## config.mk

```make
export PLATFORM = asap7
export DESIGN_NAME = apple_spawner
export DESIGN_NICKNAME = d
export VERILOG_FILES = /design/src/rtl/apple_spawner_pkg.sv /design/src/rtl/apple_spawner_lfsr16.sv /design/src/rtl/apple_spawner.sv
export SDC_FILE = /design/constraint.sdc
export NUM_CORES = 1
export LEC_CHECK = 0
export ABC_AREA = 1
export ABC_CLOCK_PERIOD_IN_PS = 230
export BUFFER_PORTS_ARGS = -buffer_cell BUFx2_ASAP7_75t_R
export CAP_MARGIN = 0
export CORE_MARGIN = 1
export CORE_UTILIZATION = 52
export CORNER = BC
export CTS_BUF_LIST = BUFx8_ASAP7_75t_R
export DETAILED_ROUTE_END_ITERATION = 12
export GPL_TIMING_DRIVEN = 1
export PLACE_DENSITY = 0.73
export RECOVER_POWER = 100
export REMOVE_ABC_BUFFERS = 1
export SYNTH_ARGS = -nofsm -noshare
export SYNTH_HDL_FRONTEND = slang
export SYNTH_SLANG_ARGS = --single-unit
```

## constraint.sdc

```tcl
# times in ps, capacitances in fF
create_clock -name pclk_i -period 230 [get_ports pclk_i]
set_input_delay 34.5 -clock pclk_i [delete_from_list [all_inputs] [get_ports pclk_i]]
set_output_delay 34.5 -clock pclk_i [all_outputs]
set_load 5 [all_outputs]
```

## src/rtl/apple_spawner_pkg.sv

```systemverilog
// rtl/apple_spawner_pkg.sv - shared grid defaults, widths, FSM states and LFSR step
package apple_spawner_pkg;

  localparam int GRID_COLS_DEF = 40;
  localparam int GRID_ROWS_DEF = 30;
  localparam logic [15:0] LFSR_SEED_DEF = 16'hACE1;
  localparam int MAX_DRAWS_DEF = 16;

  localparam int X_W = 7;
  localparam int Y_W = 6;
  localparam int P_W = 13;

  // Fibonacci taps 16,14,13,11 as bit positions 15,13,12,10
  localparam logic [15:0] LFSR_TAPS = 16'hB400;

  typedef enum logic [1:0] {
    ST_IDLE,
    ST_DRAW,
    ST_CHECK,
    ST_WAIT
  } state_e;

  function automatic logic [15:0] lfsr_next(input logic [15:0] q);
    return {q[14:0], ^(q & LFSR_TAPS)};
  endfunction

endpackage

```

## src/rtl/apple_spawner_lfsr16.sv

```systemverilog
// rtl/apple_spawner_lfsr16.sv - free-running 16-bit Fibonacci LFSR
module apple_spawner_lfsr16
  import apple_spawner_pkg::*;
#(
  parameter logic [15:0] SEED = LFSR_SEED_DEF
) (
  input  logic        pclk_i,
  input  logic        rst_i,
  output logic [15:0] q_o
);

  logic [15:0] lfsr_q;

  always_ff @(posedge pclk_i) begin
    if (!rst_i) lfsr_q <= SEED;
    else        lfsr_q <= lfsr_next(lfsr_q);
  end

  assign q_o = lfsr_q;

endmodule

```

## src/rtl/apple_spawner.sv

```systemverilog
// rtl/apple_spawner.sv - random apple placement with linear probing around snake occupancy
module apple_spawner
  import apple_spawner_pkg::*;
#(
  parameter int          GRID_COLS = GRID_COLS_DEF,
  parameter int          GRID_ROWS = GRID_ROWS_DEF,
  parameter logic [15:0] LFSR_SEED = LFSR_SEED_DEF,
  parameter int          MAX_DRAWS = MAX_DRAWS_DEF
) (
  input  logic       pclk_i,
  input  logic       rst_i,
  input  logic       spawn_req_i,
  output logic       chk_req_o,
  output logic [6:0] chk_x_o,
  output logic [5:0] chk_y_o,
  input  logic       chk_done_i,
  input  logic       chk_hit_i,
  output logic [6:0] apple_x_o,
  output logic [5:0] apple_y_o,
  output logic       apple_valid_o,
  output logic       spawn_done_o,
  output logic       board_full_o,
  output logic       busy_o
);

  localparam int DRAW_W = $clog2(MAX_DRAWS + 1);
  localparam logic [X_W-1:0]    MAX_X      = X_W'(GRID_COLS - 1);
  localparam logic [Y_W-1:0]    MAX_Y      = Y_W'(GRID_ROWS - 1);
  localparam logic [P_W-1:0]    CELLS_LAST = P_W'(GRID_COLS * GRID_ROWS - 1);
  localparam logic [DRAW_W-1:0] DRAWS_LAST = DRAW_W'(MAX_DRAWS - 1);

  logic [15:0] lfsr;
  logic        unused_lfsr_bits;

  apple_spawner_lfsr16 #(.SEED(LFSR_SEED)) u_lfsr (
    .pclk_i (pclk_i),
    .rst_i  (rst_i),
    .q_o    (lfsr)
  );

  assign unused_lfsr_bits = ^{lfsr[15:14], lfsr[7]};

  state_e            state_q;
  logic [DRAW_W-1:0] draws_q;
  logic [P_W-1:0]    probes_q;
  logic [X_W-1:0]    chk_x_q, apple_x_q, probe_x_d, cand_x;
  logic [Y_W-1:0]    chk_y_q, apple_y_q, probe_y_d, cand_y;
  logic              chk_req_q, apple_valid_q, spawn_done_q, board_full_q, busy_q;
  logic              cand_ok;

  assign cand_x  = lfsr[6:0];
  assign cand_y  = lfsr[13:8];
  assign cand_ok = (cand_x <= MAX_X) && (cand_y <= MAX_Y);

  // Raster-order successor of the current probe cell, wrapping at both edges
  always_comb begin
    probe_x_d = chk_x_q + 1'b1;
    probe_y_d = chk_y_q;
    if (chk_x_q == MAX_X) begin
      probe_x_d = '0;
      probe_y_d = (chk_y_q == MAX_Y) ? '0 : chk_y_q + 1'b1;
    end
  end

  always_ff @(posedge pclk_i) begin
    if (!rst_i) begin
      state_q       <= ST_IDLE;
      draws_q       <= '0;
      probes_q      <= '0;
      chk_x_q       <= '0;
      chk_y_q       <= '0;
      apple_x_q     <= '0;
      apple_y_q     <= '0;
      chk_req_q     <= 1'b0;
      apple_valid_q <= 1'b0;
      spawn_done_q  <= 1'b0;
      board_full_q  <= 1'b0;
      busy_q        <= 1'b0;
    end else begin
      chk_req_q    <= 1'b0;
      spawn_done_q <= 1'b0;
      case (state_q)
        ST_IDLE: if (spawn_req_i) begin
          state_q       <= ST_DRAW;
          busy_q        <= 1'b1;
          board_full_q  <= 1'b0;
          apple_valid_q <= 1'b0;
          draws_q       <= '0;
          probes_q      <= '0;
        end
        ST_DRAW: begin
          if (cand_ok || draws_q == DRAWS_LAST) begin
            chk_x_q   <= cand_ok ? cand_x : '0;
            chk_y_q   <= cand_ok ? cand_y : '0;
            chk_req_q <= 1'b1;
            state_q   <= ST_CHECK;
          end else begin
            draws_q <= draws_q + 1'b1;
          end
        end
        ST_CHECK: state_q <= ST_WAIT;
        ST_WAIT: if (chk_done_i) begin
          if (!chk_hit_i) begin
            apple_x_q     <= chk_x_q;
            apple_y_q     <= chk_y_q;
            apple_valid_q <= 1'b1;
            spawn_done_q  <= 1'b1;
            busy_q        <= 1'b0;
            state_q       <= ST_IDLE;
          end else if (probes_q == CELLS_LAST) begin
            board_full_q  <= 1'b1;
            apple_valid_q <= 1'b0;
            busy_q        <= 1'b0;
            state_q       <= ST_IDLE;
          end else begin
            probes_q  <= probes_q + 1'b1;
            chk_x_q   <= probe_x_d;
            chk_y_q   <= probe_y_d;
            chk_req_q <= 1'b1;
            state_q   <= ST_CHECK;
          end
        end
        default: begin
          state_q <= ST_IDLE;
          busy_q  <= 1'b0;
        end
      endcase
    end
  end

  assign chk_req_o     = chk_req_q;
  assign chk_x_o       = chk_x_q;
  assign chk_y_o       = chk_y_q;
  assign apple_x_o     = apple_x_q;
  assign apple_y_o     = apple_y_q;
  assign apple_valid_o = apple_valid_q;
  assign spawn_done_o  = spawn_done_q;
  assign board_full_o  = board_full_q;
  assign busy_o        = busy_q;

endmodule

```

==> impl_metrics.toml, run 1 <==
[detailed_routing]
dr_total_vias = 3652
drt-pass1-iter-count = 3
postRouteWirelength_um = 936
drc = 0
drtIter0Drc = 57
routedWlPerCell_um = 1.63
vias_per_cell = 6.35
ant_nets = 0

[synth]
synth_warnings = 1
synth_cell_types = 27
synthCells = 449
syn_area_per_cell_um2 = 0.124
ys_ff_latch = 67
synth_area_um2 = 55.7
seq_area_frac_synth_pct = 35.1

[final_layout]
nNetsFinal = 499
drive_above_1_share_pct = 24.6
antennaDiodeCount = 0
syn_to_final_growth_pct = 12.2

[setup_path]
rrSetupSlack_ps = 17
crit_path_end = "chk_x_o[6]$_SDFFE_PN0P_"
max_stage_delay_ps = 52
end_kind = "flip-flop"
crit_chain = "NOR2x2, NAND2x1, NOR2x2, NAND2x2, AOI21x1, AOI21x1, NAND2x1, AOI21x1"
critPathSlowestCell = "DFFHQNx1"
r2r_end = "chk_x_o[6]$_SDFFE_PN0P_"
worstPathArrival_ps = 239
critical_path_class = "flip-flop to flip-flop"
critPathMostFrequentCell = "AOI21x1"
reg2regPathDepth = 8
crit_fanout = 7
required_ps = 257
start_kind = "flip-flop"
rr_startpoint = "probes_q[0]$_SDFFE_PN0P_"
cp-startpoint = "probes_q[0]$_SDFFE_PN0P_"

[sta]
fin_skew_ps = 2.79
tightest_slew_ps = 123
timing.fmax_mhz = 4700
setup_viol = 0
hold_viol = 0
finalHoldWorstSlack_ps = 28.1
rsz0062_at_grt = "no"
relSlewSlack_pct = 61.5
min_period_ps = 213
fin_crit_sh_pct = 92.4
final_max_slew_viol_count = 0
setup_ws_ps = 17.4

[power_and_ir_drop]
cellPowerDensity_mw_per_mm2 = 15100
leakagePower_nw = 39.3
ir_drop_v = 0.00629

[floorplan]
initial_core_util_pct = 52.6
core_area_um2 = 106
chipWidth_um = 12.3
io_pins = 36
rows = 38
die_h_um = 12.3
die_area_um2 = 152

[cts]
tritoncts = "built"
clk_pin_slew_ps = 13
cts_hold_buf = 0
cts_buffer_depth = 2
cts_max_level = 3
root_buffer = "BUFx8"
cts.sinks = 67
ctsResizeCount = 0
clk_latency_ps = 41
postCtsSetupBuffers = 0
cts_made_buffers = 9

[global_routing]
grt-ovfl-total = 0
track_usage_pct = 8.04
grt_pass1_wl_um = 1590
grt_pass1_vias = 3534
grt_max_degree = 33

[min_path]
hold_path.class = "input port to flip-flop"

[place]
post-dp-hpwl_um = 737
pre_cts_slack_ps = 22.9
io_buffer_count = 35
gp_congestion = 0.531

[status]
status = "completed"

[job]
drv_cap = 0
-- kinds of logic (layout without fill, tap and decap cells) --
family / count (synthesis) / count (layout) / share of synthesized area, %
flip-flops: 67 / 67 / 35.1
AND/OR/NAND/NOR: 166 / 166 / 30.1
buffers and inverters: 79 / 129 / 7.04
XOR/XNOR: 8 / 8 / 2.30
AO/OA/AOI/OAI: 129 / 129 / 25.5
-- layout by cell type (no fill, tap or decap) --
cell type  synthesis  routed
AND2x2            13      13
AND3x1             6       6
AND4x1             2       2
AO21x1            18      18
AOI211x1           1       1
AOI21x1           41      41
BUFx2              9      40
BUFx3              2       5
BUFx8              0      11
DFFHQNx1          67      67
INVx1             60      66
INVx2              8       6
INVx4              0       1
NAND2x1           62      64
NAND2x2            4       2
NAND3x1           13      13
NAND3x2            1       1
NOR2x1            53      53
NOR2x2             2       2
NOR3x1             6       6
NOR3x2             1       1
OA21x2            32      32
OAI21x1           34      34
OAI22x1            3       3
OR2x4              1       1
OR3x1              1       1
OR4x1              1       1
XNOR2x2            4       4
XOR2x2             4       4
-- flip-flops by register name (all words and copies together) (netlist names) --
register,count
u_lfsr.q_o,16
probes_q,13
apple_x_o,7
chk_x_o,7
apple_y_o,6
chk_y_o,6
draws_q,5
state_q,2
apple_valid_o,1
board_full_o,1
busy_o,1
chk_req_o,1
spawn_done_o,1
-- synthesized netlist by cell type, drive strengths merged --
cell / n / area share, %
AND2: 13 / 2.0
AND3: 6 / 0.94
AND4: 2 / 0.37
AO21: 18 / 2.8
AOI21: 41 / 8.6
AOI211: 1 / 0.31
BUF: 11 / 1.5
DFFHQN: 67 / 35
INV: 68 / 5.6
NAND2: 66 / 11
NAND3: 14 / 4.3
NOR2: 55 / 8.9
NOR3: 7 / 2.3
OA21: 32 / 5.9
OAI21: 34 / 7.1
OAI22: 3 / 0.79
OR2: 1 / 0.21
OR3: 1 / 0.16
OR4: 1 / 0.18
XNOR2: 4 / 1.2
XOR2: 4 / 1.2
-- stage by stage --
step                      cell area, um^2  utilization, %  power [mW]  setup TNS (ps)  std cells
final                                62.5            59.0       0.944               0        575
after CTS                            62.8            59.3       0.951               0        575
after global routing                 62.5            59.0       0.968               0        575
after detailed placement             60.6            57.2       0.568               0        559
after global placement               60.6            57.2       0.568               0        559
after floorplan                      54.9               -       0.549            -296        438
-- power breakdown --
part	internal (mW)	leakage [nW]	total, mW	switching (mW)
Combinational	0.0300	26.6	0.0889	0.0588
Sequential	0.452	10.8	0.464	0.0120
Clock	0.223	1.87	0.391	0.168
-- metal layers --
metal | global-route usage [%] | wire (um)
M7 | 0 | 0
M6 | 0 | 0
M5 | 2.71 | 28
M4 | 2.43 | 60
M3 | 15.9 | 456
M2 | 18.2 | 390
-- worst max-delay path: cells and delay by family (launching register included) --
family | cells | cell delay (ps)
DFF | 1 | 52
and+or+nand+nor | 5 | 91
AOI/OAI and AO/OA | 3 | 54
-- how the worst min path moves through the flow --
stage / from / to / slack (ps) / depth (start not counted)
floorplan: rst_i / u_lfsr.q_o[10]$_SDFF_PN1_ / 29 / 1
global placement: u_lfsr.q_o[14]$_SDFF_PN0_ / u_lfsr.q_o[15]$_SDFF_PN1_ / 31 / 1
detailed placement: u_lfsr.q_o[14]$_SDFF_PN0_ / u_lfsr.q_o[15]$_SDFF_PN1_ / 31 / 1
CTS: spawn_req_i / state_q[0]$_SDFFE_PN0P_ / 27 / 3
global route: spawn_req_i / state_q[0]$_SDFFE_PN0P_ / 26 / 3
finish: spawn_req_i / state_q[0]$_SDFFE_PN0P_ / 28 / 3
-- final cells by class --
type	count	area, um^2
Clock buffer	11	1.92
Clock inverter	5	0.321
Fill cell	578	43.4
Inverter	68	3.00
Multi-Input combinational cell	303	32.1
Sequential cell	67	19.5
Tap cell	76	2.22
Timing Repair Buffer	45	3.35
Note: power is estimated with default switching activity, not from simulation.
==> inputs of run 2 (changes only) <==
--- a/config.mk
+++ b/config.mk
@@ -8,5 +8,5 @@
 export ABC_AREA = 1
 export ABC_CLOCK_PERIOD_IN_PS = 230
-export BUFFER_PORTS_ARGS = -buffer_cell BUFx2_ASAP7_75t_R
+export BUFFER_PORTS_ARGS = -buffer_cell BUFx4_ASAP7_75t_R
 export CAP_MARGIN = 0
 export CORE_MARGIN = 1
==> constraint.sdc (replaced) <==
# times in ps, capacitances in fF
create_clock -name pclk_i -period 230 [get_ports pclk_i]
set_input_delay 23 -clock pclk_i [delete_from_list [all_inputs] [get_ports pclk_i]]
set_output_delay 23 -clock pclk_i [all_outputs]
set_load 5 [all_outputs]
==> impl_metrics.toml, run 2 (synthesis gave the netlist of run 1 again) <==
[detailed_routing]
dr_total_vias = 3615
m4_length_um = 62
drtIter0Drc = 41
vias_per_cell = 6.30
wl_m3_um = 468
drt-pass1-iter-count = 3
routedWlPerCell_um = 1.66
drc = 0
postRouteWirelength_um = 952
wl_m2_um = 401
ant_nets = 0

[setup_path]
rr_startpoint = "probes_q[0]$_SDFFE_PN0P_"
r2r_end = "chk_x_o[0]$_SDFFE_PN0P_"
worstPathArrival_ps = 239
crit_fanout = 7
start_kind = "flip-flop"
end_kind = "flip-flop"
required_ps = 258
critical_path_class = "flip-flop to flip-flop"
reg2regPathDepth = 8
rrSetupSlack_ps = 19

[sta]
fin_skew_ps = 2.43
timing.fmax_mhz = 4740
fin_crit_sh_pct = 91.8
tightest_slew_ps = 125
relSlewSlack_pct = 61.0
finalHoldWorstSlack_ps = 21.4
hold_viol = 0
setup_viol = 0
min_period_ps = 211
rsz0062_at_grt = "no"
final_max_slew_viol_count = 0

[min_path]
whs_path_depth = 3
worst_hold_path.endpoint = "state_q[0]$_SDFFE_PN0P_"
hold_path.class = "input port to flip-flop"
hp-start = "spawn_req_i"

[global_routing]
grt-ovfl-total = 0
grt_pass1_vias = 3468
grt_max_degree = 33
track_usage_pct = 8.15
grt_pass1_wl_um = 1600

[final_layout]
layout_commonest_cell = "INVx1"
stdcell_area_um2 = 63.2
antennaDiodeCount = 0
largest_reg_flops = 16
drive_above_1_share_pct = 24.1
syn_to_final_growth_pct = 13.6
layout_common_cells = "INVx1, DFFHQNx1, NAND2x1"
nNetsFinal = 499

[place]
placed_area_um2 = 61.6
post-dp-hpwl_um = 750
gp_congestion = 0.544
io_buffer_count = 35

[status]
status = "completed"

[floorplan]
io_pins = 36
core_area_um2 = 106
die_area_um2 = 152
die_h_um = 12.3
initial_core_util_pct = 52.6
rows = 38
chipWidth_um = 12.3

[power_and_ir_drop]
cellPowerDensity_mw_per_mm2 = 14500
p_total_mw = 0.918
leakagePower_nw = 40.3
ir_drop_v = 0.00618

[cts]
clk_latency_ps = 40
tritoncts = "built"
cts_max_level = 3
clk_pin_slew_ps = 11
ctsResizeCount = 0
cts_buffer_depth = 2
postCtsSetupBuffers = 0
cts.sinks = 67
cts_hold_buf = 0
root_buffer = "BUFx8"
cts_made_buffers = 9

[job]
drv_cap = 0
[run 2: worst max path at each step]
stage	startpoint	to	slack (ps)
6_report	probes_q[0]$_SDFFE_PN0P_	chk_x_o[0]$_SDFFE_PN0P_	19
4_1_cts	state_q[0]$_SDFFE_PN0P_	chk_y_o[4]$_SDFFE_PN0P_	24
5_1_grt	probes_q[7]$_SDFFE_PN0P_	chk_x_o[3]$_SDFFE_PN0P_	9
2_1_floorplan	state_q[0]$_SDFFE_PN0P_	chk_x_o[0]$_SDFFE_PN0P_	-25
3_5_place_dp	state_q[0]$_SDFFE_PN0P_	chk_x_o[2]$_SDFFE_PN0P_	19
3_3_place_gp	state_q[0]$_SDFFE_PN0P_	chk_x_o[2]$_SDFFE_PN0P_	22
[run 2: power breakdown]
group          switching (mW)  internal, mW  leakage (nW)  total, mW
Combinational          0.0592        0.0327          27.9     0.0919
Clock                   0.159         0.202          1.65      0.361
Sequential             0.0121         0.453          10.8      0.465
Total                   0.231         0.687          40.3      0.918
[run 2: stage by stage]
stage	instances	setup slack [ps]	TNS [ps]	utilization, %
after floorplan	438	-25.1	-296	-
after global placement	559	22.2	0	58.2
after detailed placement	559	19.4	0	58.2
after CTS	574	24.4	0	60.1
after global routing	574	8.63	0	59.8
final	574	19.0	0	59.8
[run 2: cell type report]
cell class	instances	area (um^2)
inverters	68	3.00
fillers	562	42.6
repair buffers	45	4.37
clock inverters	5	0.262
well taps	76	2.22
flip-flops and latches	67	19.5
multi-input cells	303	32.1
clock buffers	10	1.75
[run 2: metal layers]
metal	share of wire (%)	global-route usage, %	vias to the layer above
M1	-	-	1525
M2	42	18.6	1951
M3	49	16.1	113
M4	6.5	2.80	26
M5	2.1	2.30	0
M6	0	0	0
M7	0	0	-
[run 2: critical path, cell delays in order, from the launching register on]
cell and delay, ps:
DFFHQNx1 51, NOR2x2 18, NAND2x1 30, NOR2x2 18
NAND2x2 12, AOI21x1 10, AOI21x1 34, NAND2x1 12
AOI21x1 10
==> inputs of run 3 (changes only) <==
- CORE_ASPECT_RATIO: default -> 1.4
- CTS_CLUSTER_SIZE: default -> 40
==> impl_metrics.toml, run 3 (synthesis gave the netlist of run 1 again) <==
[status]
status = "completed"

[power_and_ir_drop]
p_sw_share_pct = 25.5
p_switching_mw = 0.235
cellPowerDensity_mw_per_mm2 = 14500
ir_drop_v = 0.00487
combPwrFrac_pct = 10.0
leakagePower_nw = 40.3
intPower_mw = 0.688
power.share.clock_pct = 39.7
p_total_mw = 0.923
seqPwrFrac_pct = 50.3

[job]
drv_cap = 0

[floorplan]
initial_core_util_pct = 52.7
rows = 45
die_h_um = 14.2
core_area_um2 = 106
die_area_um2 = 153
chipWidth_um = 10.7
io_pins = 36

[sta]
finalHoldWorstSlack_ps = 21.0
fin_skew_ps = 2.35
min_period_ps = 221
timing.fmax_mhz = 4520
final_max_slew_viol_count = 0
rsz0062_at_grt = "no"
fin_crit_sh_pct = 96.2
hold_viol = 0
tightest_slew_ps = 95.7
setup_viol = 0
relSlewSlack_pct = 70.1

[global_routing]
grt_pass1_wl_um = 1640
gr-usage-m4_pct = 1.67
grt_max_degree = 33
grt_use_m2_pct = 17.0
grtUsagem3_pct = 19.2
busiest_layer = "M3"
grt-ovfl-total = 0
track_usage_pct = 8.56
grt_pass1_vias = 3672

[setup_path]
required_ps = 266
rr_startpoint = "state_q[0]$_SDFFE_PN0P_"
end_kind = "flip-flop"
r2r_end = "chk_x_o[0]$_SDFFE_PN0P_"
rrSetupSlack_ps = 9
reg2regPathDepth = 6
crit_fanout = 10
critical_path_class = "flip-flop to flip-flop"
start_kind = "flip-flop"
worstPathArrival_ps = 258

[cts]
ctsResizeCount = 0
cts_buffer_depth = 2
postCtsSetupBuffers = 0
tritoncts = "built"
cts.sinks = 67
clk_latency_ps = 40
cts_max_level = 3
root_buffer = "BUFx8"
cts_hold_buf = 0
cts_made_buffers = 9
clk_pin_slew_ps = 11

[place]
gp_congestion = 0.550
post-dp-hpwl_um = 777
io_buffer_count = 35
placed_area_um2 = 61.8

[final_layout]
nNetsFinal = 497
drive_above_1_share_pct = 23.7
layout_common_cells = "INVx1, DFFHQNx1, NAND2x1"
syn_to_final_growth_pct = 14.3
largest_reg_flops = 16
antennaDiodeCount = 0
stdcell_area_um2 = 63.6
layout_commonest_cell = "INVx1"

[detailed_routing]
ant_nets = 0
routedWlPerCell_um = 1.68
drt-pass1-iter-count = 2
drtIter0Drc = 67
vias_per_cell = 6.26
drc = 0
dr_total_vias = 3676
postRouteWirelength_um = 988

[min_path]
hp-start = "spawn_req_i"
whs_path_depth = 3
worst_hold_path.endpoint = "state_q[0]$_SDFFE_PN0P_"
hold_path.class = "input port to flip-flop"
## run 3: cell types whose count changed in the layout (fill, tap and decap cells not counted)
| cell | previous run | this run |
|---|---|---|
| BUFx2 | 5 | 3 |
| BUFx3 | 5 | 4 |
| BUFx6f | 0 | 1 |
| INVx1 | 68 | 69 |
| INVx2 | 5 | 4 |
| INVx3 | 0 | 1 |
## run 3: stage by stage
stage	TNS, ps	cells	worst slack (ps)	util, %
4_1_cts	0	587	9.24	60.5
3_5_place_dp	0	571	3.79	58.5
6_report	0	587	8.78	60.2
3_3_place_gp	0	571	7.65	58.5
5_1_grt	0	587	0.991	60.2
2_1_floorplan	-296	438	-25.1	-
## run 3: power groups by stage
stage               sequential [mW]  combinational [mW]  clock [mW]
finish                        0.465              0.0923       0.366
global route                  0.465              0.0965       0.383
CTS                           0.465              0.0932       0.369
detailed placement            0.478              0.0931           0
global placement              0.478              0.0923           0
floorplan                     0.476              0.0721           0
## run 3: per-layer routing
layer,routed length (um),part of all wire (%),vias to the layer above
M3,536,54,129
M4,56,5.7,29
M7,0,0,-
M2,364,37,1996
M6,0,0,0
M5,31,3.1,0
M1,-,-,1522
## run 3: cell type report
cell class	count	area [um^2]
Multi-Input combinational cell	303	32.1
Inverter	68	3.02
Clock inverter	6	0.306
Tap cell	90	2.62
Clock buffer	10	1.75
Sequential cell	67	19.5
Timing Repair Buffer	43	4.29
Fill cell	585	42.0
## run 3: critical path: stages (launching register included)
cell      delay, ps
DFFHQNx1         46
NOR2x1           27
INVx1            37
NAND3x1          62
OAI22x1          21
NAND2x1          15
AOI21x1           8
## run 3: worst max path at each step
stage                                 start                 endpoint  slack [ps]
floorplan           state_q[0]$_SDFFE_PN0P_  chk_x_o[0]$_SDFFE_PN0P_         -25
global placement    state_q[0]$_SDFFE_PN0P_  chk_x_o[2]$_SDFFE_PN0P_           8
detailed placement  state_q[0]$_SDFFE_PN0P_  chk_x_o[2]$_SDFFE_PN0P_           4
CTS                 state_q[0]$_SDFFE_PN0P_  chk_x_o[0]$_SDFFE_PN0P_           9
global route        state_q[0]$_SDFFE_PN0P_  chk_x_o[0]$_SDFFE_PN0P_           1
finish              state_q[0]$_SDFFE_PN0P_  chk_x_o[0]$_SDFFE_PN0P_           9
